<file path="src/rtl/gray_sync_pkg.sv">
//------------------------------------------------------------------------------
// Module      : gray_sync_pkg
// Description : Gray/binary conversion helpers and sync-depth limits.
// Revision    : 1.0
//------------------------------------------------------------------------------
`default_nettype none

package gray_sync_pkg;

    localparam int SYNC_STAGES_MIN = 2;
    localparam int SYNC_STAGES_MAX = 4;
    localparam int CONV_WIDTH      = 32;

    typedef logic [CONV_WIDTH-1:0] word_t;

    // Callers zero-extend narrower pointers; leading zeros leave the prefix XOR unchanged.
    function automatic word_t gray2bin(input word_t g);
        word_t b;
        b[CONV_WIDTH-1] = g[CONV_WIDTH-1];
        for (int i = CONV_WIDTH - 2; i >= 0; i--) begin
            b[i] = b[i+1] ^ g[i];
        end
        return b;
    endfunction

    function automatic word_t bin2gray(input word_t b);
        return b ^ (b >> 1);
    endfunction

endpackage

`default_nettype wire

</file>
<file path="src/rtl/sync_chain.sv">
//------------------------------------------------------------------------------
// Module      : sync_chain
// Description : Multi-flop synchroniser chain, asynchronous active-high reset.
// Revision    : 1.0
//------------------------------------------------------------------------------
`default_nettype none

module sync_chain #(
    parameter int WIDTH  = 5,
    parameter int STAGES = 2
) (
    input  logic             clk,
    input  logic             rst,
    input  logic [WIDTH-1:0] din,
    output logic [WIDTH-1:0] dout
);

    logic [WIDTH-1:0] stage [STAGES];

    always_ff @(posedge clk or posedge rst) begin
        if (rst) begin
            stage[0] <= '0;
        end else begin
            stage[0] <= din;
        end
    end

    genvar k;
    generate
        for (k = 1; k < STAGES; k++) begin : g_stage
            always_ff @(posedge clk or posedge rst) begin
                if (rst) begin
                    stage[k] <= '0;
                end else begin
                    stage[k] <= stage[k-1];
                end
            end
        end
    endgenerate

    assign dout = stage[STAGES-1];

endmodule

`default_nettype wire

</file>
<file path="src/rtl/gray_ptr_sync.sv">
//------------------------------------------------------------------------------
// Module      : gray_ptr_sync
// Description : Gray pointer CDC synchroniser with binary view, update pulse,
//               step delta and sticky multi-bit-change checker.
// Revision    : 1.0
//------------------------------------------------------------------------------
`default_nettype none

module gray_ptr_sync
    import gray_sync_pkg::*;
#(
    parameter int PTR_WIDTH   = 4,
    parameter int SYNC_STAGES = 2,
    parameter int CHECK_EN    = 1
) (
    input  logic               clk,
    input  logic               rst,
    input  logic [PTR_WIDTH:0] gray_in,
    input  logic               err_clr,
    output logic [PTR_WIDTH:0] gray_out,
    output logic [PTR_WIDTH:0] bin_out,
    output logic               upd,
    output logic [PTR_WIDTH:0] delta,
    output logic               err
);

    localparam int W = PTR_WIDTH + 1;

    generate
        if (SYNC_STAGES < SYNC_STAGES_MIN || SYNC_STAGES > SYNC_STAGES_MAX) begin : g_bad_stages
            $error("gray_ptr_sync: SYNC_STAGES must be within 2..4");
        end
        if (W > CONV_WIDTH) begin : g_bad_width
            $error("gray_ptr_sync: PTR_WIDTH too large for conversion helpers");
        end
    endgenerate

    logic [W-1:0] prev;
    logic [W-1:0] bin_new;
    logic [W-1:0] bin_prev;
    logic         change;
    logic         step_err;

    sync_chain #(
        .WIDTH  (W),
        .STAGES (SYNC_STAGES)
    ) u_sync_chain (
        .clk  (clk),
        .rst  (rst),
        .din  (gray_in),
        .dout (gray_out)
    );

    always_comb begin
        bin_new  = W'(gray2bin(word_t'(gray_out)));
        bin_prev = W'(gray2bin(word_t'(prev)));
        change   = (gray_out != prev);
        step_err = (CHECK_EN != 0) && change && ($countones(gray_out ^ prev) > 1);
    end

    // A bad step is still forwarded; the checker only flags it.
    always_ff @(posedge clk or posedge rst) begin
        if (rst) begin
            prev    <= '0;
            bin_out <= '0;
            upd     <= 1'b0;
            delta   <= '0;
            err     <= 1'b0;
        end else begin
            prev    <= gray_out;
            bin_out <= bin_new;
            upd     <= change;
            delta   <= change ? (bin_new - bin_prev) : '0;
            if (step_err) begin
                err <= 1'b1;
            end else if (err_clr) begin
                err <= 1'b0;
            end
        end
    end

endmodule

`default_nettype wire
</file>
<file path="config.mk">
export PLATFORM = ihp-sg13g2
export DESIGN_NAME = gray_ptr_sync
export DESIGN_NICKNAME = d
export VERILOG_FILES = /design/src/rtl/gray_sync_pkg.sv /design/src/rtl/sync_chain.sv /design/src/rtl/gray_ptr_sync.sv
export SDC_FILE = /design/constraint.sdc
export NUM_CORES = 1
export LEC_CHECK = 0
export ABC_CLOCK_PERIOD_IN_PS = 3600
export BUFFER_PORTS_ARGS = -buffer_cell sg13g2_buf_4
export CAP_MARGIN = 20
export CORE_AREA = 20 20 83 86
export CTS_CLUSTER_SIZE = 8
export DETAILED_ROUTE_END_ITERATION = 16
export DIE_AREA = 0 0 103 106
export GPL_TIMING_DRIVEN = 0
export PLACE_DENSITY_LB_ADDON = 0.3
export SKIP_LAST_GASP = 1
export SYNTH_ARGS = -nofsm -noshare
export SYNTH_HDL_FRONTEND = slang
export SYNTH_SLANG_ARGS = --single-unit
</file>
<file path="constraint.sdc">
create_clock -name clk -period 3.6 [get_ports clk]
set_input_delay 0.54 -clock clk [delete_from_list [all_inputs] [get_ports clk]]
set_output_delay 0.54 -clock clk [all_outputs]
set_load 0.05 [all_outputs]
</file>
==> results.ini, run 1 <==
[timing]
fin_ws_ns=1.87
setup_viol=0
fmaxAchievable_mhz=576
rsz0062_at_grt=no
slew_viol_final=0
period_needed_ns=1.73
drv_fanout=0
totalNegativeSetupSlack_ns=0
slew_headroom=0.868
holdWs_ns=0.204
skew_ns=0.00386
final_hold_viol_count=0
tightest_slew_ns=0.330
period_share=0.482

[floorplan]
io_pins=25
die_w_um=103
fp.coreArea_mm2=0.00377
initial_core_util=0.552
nWellTaps=0
rows=16
die_area_mm2=0.0109
die_h_um=106

[logic_synthesis]
synth_area_per_cell_um2=20.0
netlist_area_mm2=0.00208
ys_warn_count=1
synthCells=104
syn-num-nets=112
ys_seq_elements=26
ys_seq_area_frac=0.612
ys_types=21

[setup_path]
crit_arrival_ns=1.83
worst-setup-path-type=register to register
crit_family=buffers and inverters
critPathCaptureType=register
cp.required_ns=3.70
cp_cell_sequence=xnor2_1, buf_1, xnor2_1, a22oi_1, buf_4, buf_1, nor3_1, o21ai_1, mux4_1
slowest_stage=xnor2_1
worst_r2r_endpoint=delta[3]$_DFF_PP0_
cpPeakStageDelay_ns=0.27
regToRegSetupSlack_ns=1.87
ff2ff_path_depth=9
cp_num_buf_inv=3
r2r-start=bin_out[4]$_DFF_PP0_
cp_max_fo=8
critPathLaunchType=register

[route]
drc_errors=0
vias_per_cell=5.68
antenna_left=0
vias=807
wl_mm=3.16
dr.first_iter.drc_count=72
dr.pass1.iters=4
wl_per_cell_um=22.2

[flow_run]
maxCapViolations=0

[placed_design]
portBuffers=24
dp_slack_ns=1.90
gp_congestion=0.502
dpl.hpwl_mm=2.57
placed_cell_area_mm2=0.00248

[global_routing]
grt_max_degree=9
grt-ovfl-total=0
grt_pass1_wl_mm=5.19
grt_pass1_vias=785
grtUsageTotal=0.0454
antenna_found_initial=0

[layout]
nets=150
layout_commonest_cell=dfrbpq_1
syn2layout_area_growth_pct=21.9
final_area_mm2=0.00254
drive_above_1_share=0.232
diodes=0
final_cell_mix=dfrbpq_1, buf_4, buf_1

[cts]
clock_latency_ns=0.20
post-cts-setup-buffer-count=0
cts_buffer_depth=2
cts_resized=0
cts.htree.levels=2
cts_tree=done
root_buffer=buf_2
cts_hold_buf=0
clk_pin_slew_ns=0.07
cts.sinks=26
cts_buffers=5

[hold_path]
hold_depth=0
hold_path.startpoint=u_sync_chain.stage[6]$_DFF_PP0_
min_to=u_sync_chain.dout[1]$_DFF_PP0_
hp-class=register to register

[power_and_ir_drop]
powerDensity_mw_per_mm2=262
p_leak_nw=92.6
peakVddDrop_v=0.00142
finalPower_mw=0.664

[outcome]
status=completed

-- worst reg2reg max path, delay by kind of cell, from the launching register on --
family                    cells  stage delay, ns
xor gates and xnor gates      2            0.41
DFF                           1            0.23
muxes                         1            0.19
and+or+nand+nor               1            0.17
buffers and inverters         3            0.43
AOI/OAI and AO/OA             2            0.20
-- stage by stage --
stage | util | instances
after floorplan | - | 104
after global placement | 0.644 | 128
after detailed placement | 0.658 | 135
after CTS | 0.673 | 142
after global routing | 0.673 | 142
final | 0.673 | 142
-- logic make-up after synthesis --
group | after synthesis | synth area share
AOI/OAI and AO/OA | 18 | 0.0845
buffers and inverters | 14 | 0.0479
xor gates and xnor gates | 15 | 0.105
and+or+nand+nor | 28 | 0.114
muxes | 3 | 0.0375
DFF | 26 | 0.612
-- power breakdown --
group / switching (mW) / internal [mW]
sequential: 0.00873 / 0.418
clock: 0.0547 / 0.0295
combinational: 0.0906 / 0.0626
-- cells in the mapped netlist --
cell type  instances  share of area
nand2_1            6          0.021
inv_1              5          0.013
buf_4              1         0.0070
o21ai_1           12          0.052
a21oi_1            2         0.0087
a21o_1             1         0.0061
inv_2              1         0.0035
mux4_1             1          0.018
nor3_1             3          0.013
a221oi_1           1         0.0070
and2_1             2         0.0087
nand2b_1           5          0.022
xnor2_1           13          0.091
buf_1              7          0.024
nor2b_1            5          0.022
mux2_2             2          0.019
a22oi_1            2          0.010
xor2_1             2          0.014
nor2_1             5          0.017
dfrbpq_1          26           0.61
nor4_1             2          0.010
-- routing by layer --
metal | track usage | wire length, um
Metal5 | 0 | 0
Metal2 | 0.129 | 1610
Metal3 | 0.0622 | 1310
Metal4 | 0.000460 | 235
-- cell type report --
class                      instances  area, um^2
sequential                        26        1270
timing repair buffer              31         399
clock buffer                       5        45.4
multi-input combinational         64         709
fill                             195        1240
inverter                           6        34.5
clock inverter                     2        10.9
buffer                             8        65.3
-- how the worst max path moves through the flow --
| stage | end | cells after the start | startpoint |
|---|---|---|---|
| after floorplan | delta[3]$_DFF_PP0_ | 7 | bin_out[4]$_DFF_PP0_ |
| after global placement | delta[3]$_DFF_PP0_ | 6 | bin_out[4]$_DFF_PP0_ |
| after detailed placement | delta[3]$_DFF_PP0_ | 9 | bin_out[4]$_DFF_PP0_ |
| after CTS | delta[3]$_DFF_PP0_ | 9 | bin_out[4]$_DFF_PP0_ |
| after global routing | delta[3]$_DFF_PP0_ | 9 | bin_out[4]$_DFF_PP0_ |
| final | delta[3]$_DFF_PP0_ | 9 | bin_out[4]$_DFF_PP0_ |
-- state kept, by name, summed over array words and instances, names as in the netlist --
register            flops
u_sync_chain.stage      5
delta                   5
u_sync_chain.dout       5
err                     1
upd                     1
prev                    4
bin_out                 5
(Power assumes the default switching activity.)
==> inputs of run 2 (changes only) <==
--- a/config.mk
+++ b/config.mk
@@ -5,13 +5,13 @@
 export SDC_FILE = /design/constraint.sdc
 export NUM_CORES = 1
 export LEC_CHECK = 0
-export ABC_CLOCK_PERIOD_IN_PS = 3600
+export ABC_CLOCK_PERIOD_IN_PS = 1500
 export BUFFER_PORTS_ARGS = -buffer_cell sg13g2_buf_4
 export CAP_MARGIN = 20
-export CORE_AREA = 20 20 83 86
+export CORE_MARGIN = 20
+export CORE_UTILIZATION = 48
 export CTS_CLUSTER_SIZE = 8
 export DETAILED_ROUTE_END_ITERATION = 16
-export DIE_AREA = 0 0 103 106
 export GPL_TIMING_DRIVEN = 0
 export PLACE_DENSITY_LB_ADDON = 0.3
 export SKIP_LAST_GASP = 1
==> constraint.sdc (replaced) <==
create_clock -name clk -period 1.5 [get_ports clk]
set_input_delay 0.225 -clock clk [delete_from_list [all_inputs] [get_ports clk]]
set_output_delay 0.225 -clock clk [all_outputs]
set_load 0.05 [all_outputs]
==> run 2 against run 1 <==
Effect of this change: register-to-register slack lost 1.8 ns; die area grew 2.7%; largest cell class unchanged; highest routed layer unchanged; non-clock buffer count grew 2; critical path depth is the same.
==> results.ini, run 2 (synthesis gave the netlist of run 1 again) <==
[flow_run]
maxCapViolations=0  ; unchanged

[global_routing]
grt_pass1_vias=822  ; +4.7%
grtUsageTotal=0.0434  ; -0.00200
grt_max_degree=9  ; unchanged
grt-ovfl-total=0  ; unchanged
grt_pass1_wl_mm=5.12  ; -1.4%
antenna_found_initial=0  ; unchanged

[timing]
final_hold_viol_count=0  ; unchanged
setup_viol=0  ; unchanged
slew_headroom=0.912  ; +0.0434
tightest_slew_ns=0.221  ; -0.109 ns
period_needed_ns=1.43  ; -0.305 ns
holdWs_ns=0.107  ; -0.0973 ns
period_share=0.953  ; +0.471
drv_fanout=0  ; unchanged
slew_viol_final=0  ; unchanged
fmaxAchievable_mhz=699  ; +21%
skew_ns=0.00191  ; -0.00194 ns

[floorplan]
initial_core_util=0.528  ; -0.0243
die_area_mm2=0.0112  ; +2.7%
die_w_um=106  ; +2.8%
fp.coreArea_mm2=0.00395  ; +4.6%
io_pins=25  ; unchanged
nWellTaps=0  ; unchanged
die_h_um=106  ; -0.12%
rows=16  ; unchanged

[route]
routed-wl-metal3_mm=1.26  ; -4.2%
drc_errors=0  ; unchanged
vias_per_cell=5.76  ; +1.4%
metal2Wirelength_mm=1.72  ; +6.7%
vias=830  ; +2.9%
dr.first_iter.drc_count=102  ; +42%
wl_per_cell_um=22.6  ; +1.5%
dr_wl_metal4_um=275  ; +17%
dr.pass1.iters=4  ; unchanged
antenna_left=0  ; unchanged
wl_mm=3.25  ; +2.9%

[setup_path]
cp_max_fo=8  ; unchanged
critPathLaunchType=register
cp.required_ns=1.58  ; -2.12 ns
crit_arrival_ns=1.51  ; -0.32 ns
critPathCaptureType=register
worst-setup-path-type=register to register

[placed_design]
portBuffers=24  ; unchanged
gp_congestion=0.493  ; -1.8%
placed_cell_area_mm2=0.00248  ; unchanged
dpl.hpwl_mm=2.49  ; -3.0%

[layout]
post-route-util=0.659  ; -0.0131
syn2layout_area_growth_pct=25.0
nets=152  ; +1.3%
final_cell_mix=buf_4, dfrbpq_1, xnor2_1
drive_above_1_share=0.285  ; +0.0523
diodes=0  ; unchanged
layout_commonest_cell=buf_4
final_area_mm2=0.00260  ; +2.6%

[power_and_ir_drop]
peakVddDrop_v=0.00348  ; +150%
p_leak_nw=101  ; +9.5%
powerDensity_mw_per_mm2=620  ; +140%

[cts]
cts_tree=done
clk_pin_slew_ns=0.07  ; about the same
cts.htree.levels=2  ; unchanged
root_buffer=buf_2
cts_buffer_depth=2  ; unchanged
cts_buffers=5  ; unchanged
clock_latency_ns=0.20  ; about the same
cts.sinks=26  ; unchanged

[outcome]
status=completed

[hold_path]
hp-class=input port to register

## run 2: final timing paths
path / start / to / slack (ns) / cells after the start
max in group asynchronous: rst / u_sync_chain.dout[2]$_DFF_PP0_ / 0.60 / 5
max: bin_out[4]$_DFF_PP0_ / delta[3]$_DFF_PP0_ / 0.07 / 9
max reg2reg: bin_out[4]$_DFF_PP0_ / delta[3]$_DFF_PP0_ / 0.07 / 9
min: gray_in[3] / u_sync_chain.stage[8]$_DFF_PP0_ / 0.11 / 1
min reg2reg: u_sync_chain.stage[8]$_DFF_PP0_ / u_sync_chain.dout[3]$_DFF_PP0_ / 0.20 / 0
min in group asynchronous: rst / delta[0]$_DFF_PP0_ / 0.37 / 3
## run 2: cell type report
class	instances	area (um^2)
buffer	8	67.1
sequential	26	1280
timing repair buffer	33	446
multi-input combinational	64	724
clock buffer	5	45.4
inverter	6	34.5
clock inverter	2	10.9
fill	193	1340
## run 2: critical path: stages, from the launching register on
cell and delay [ns]:
dfrbpq_1 0.22, xnor2_1 0.13, buf_4 0.15, xnor2_1 0.12, a22oi_1 0.08, buf_4 0.09
buf_4 0.09, nor3_1 0.16, a21o_1 0.12, mux4_1 0.15
## run 2: where the power goes
part	internal [mW]	switching, mW
combinational	0.162	0.224
clock	0.0710	0.133
sequential	1.00	0.0208
total	1.24	0.378
## run 2: metal layers
| metal | share of wire | track usage |
|---|---|---|
| Metal5 | 0 | 0 |
| Metal4 | 0.085 | 0.00399 |
| Metal3 | 0.39 | 0.0598 |
| Metal2 | 0.53 | 0.118 |
## run 2: per-stage QoR
| step | setup WS (ns) | setup TNS, ns | std cells | power [mW] |
|---|---|---|---|---|
| global route | -0.000420 | -0.000420 | 144 | 1.68 |
| detailed placement | -0.175 | -0.324 | 135 | 1.41 |
| finish | 0.0702 | 0 | 144 | 1.61 |
| floorplan | 0.0792 | 0 | 104 | 1.28 |
| CTS | -0.00436 | -0.00436 | 144 | 1.61 |
| global placement | -0.0759 | -0.148 | 128 | 1.40 |
## run 2: what timing repair did
item / in CTS / in global routing
setup endpoints to repair: 2 / 2
hold buffers: 0 / 0
gates resized for setup: 3 / 9
pin swaps: 2 / 2
setup buffers: 2 / 0
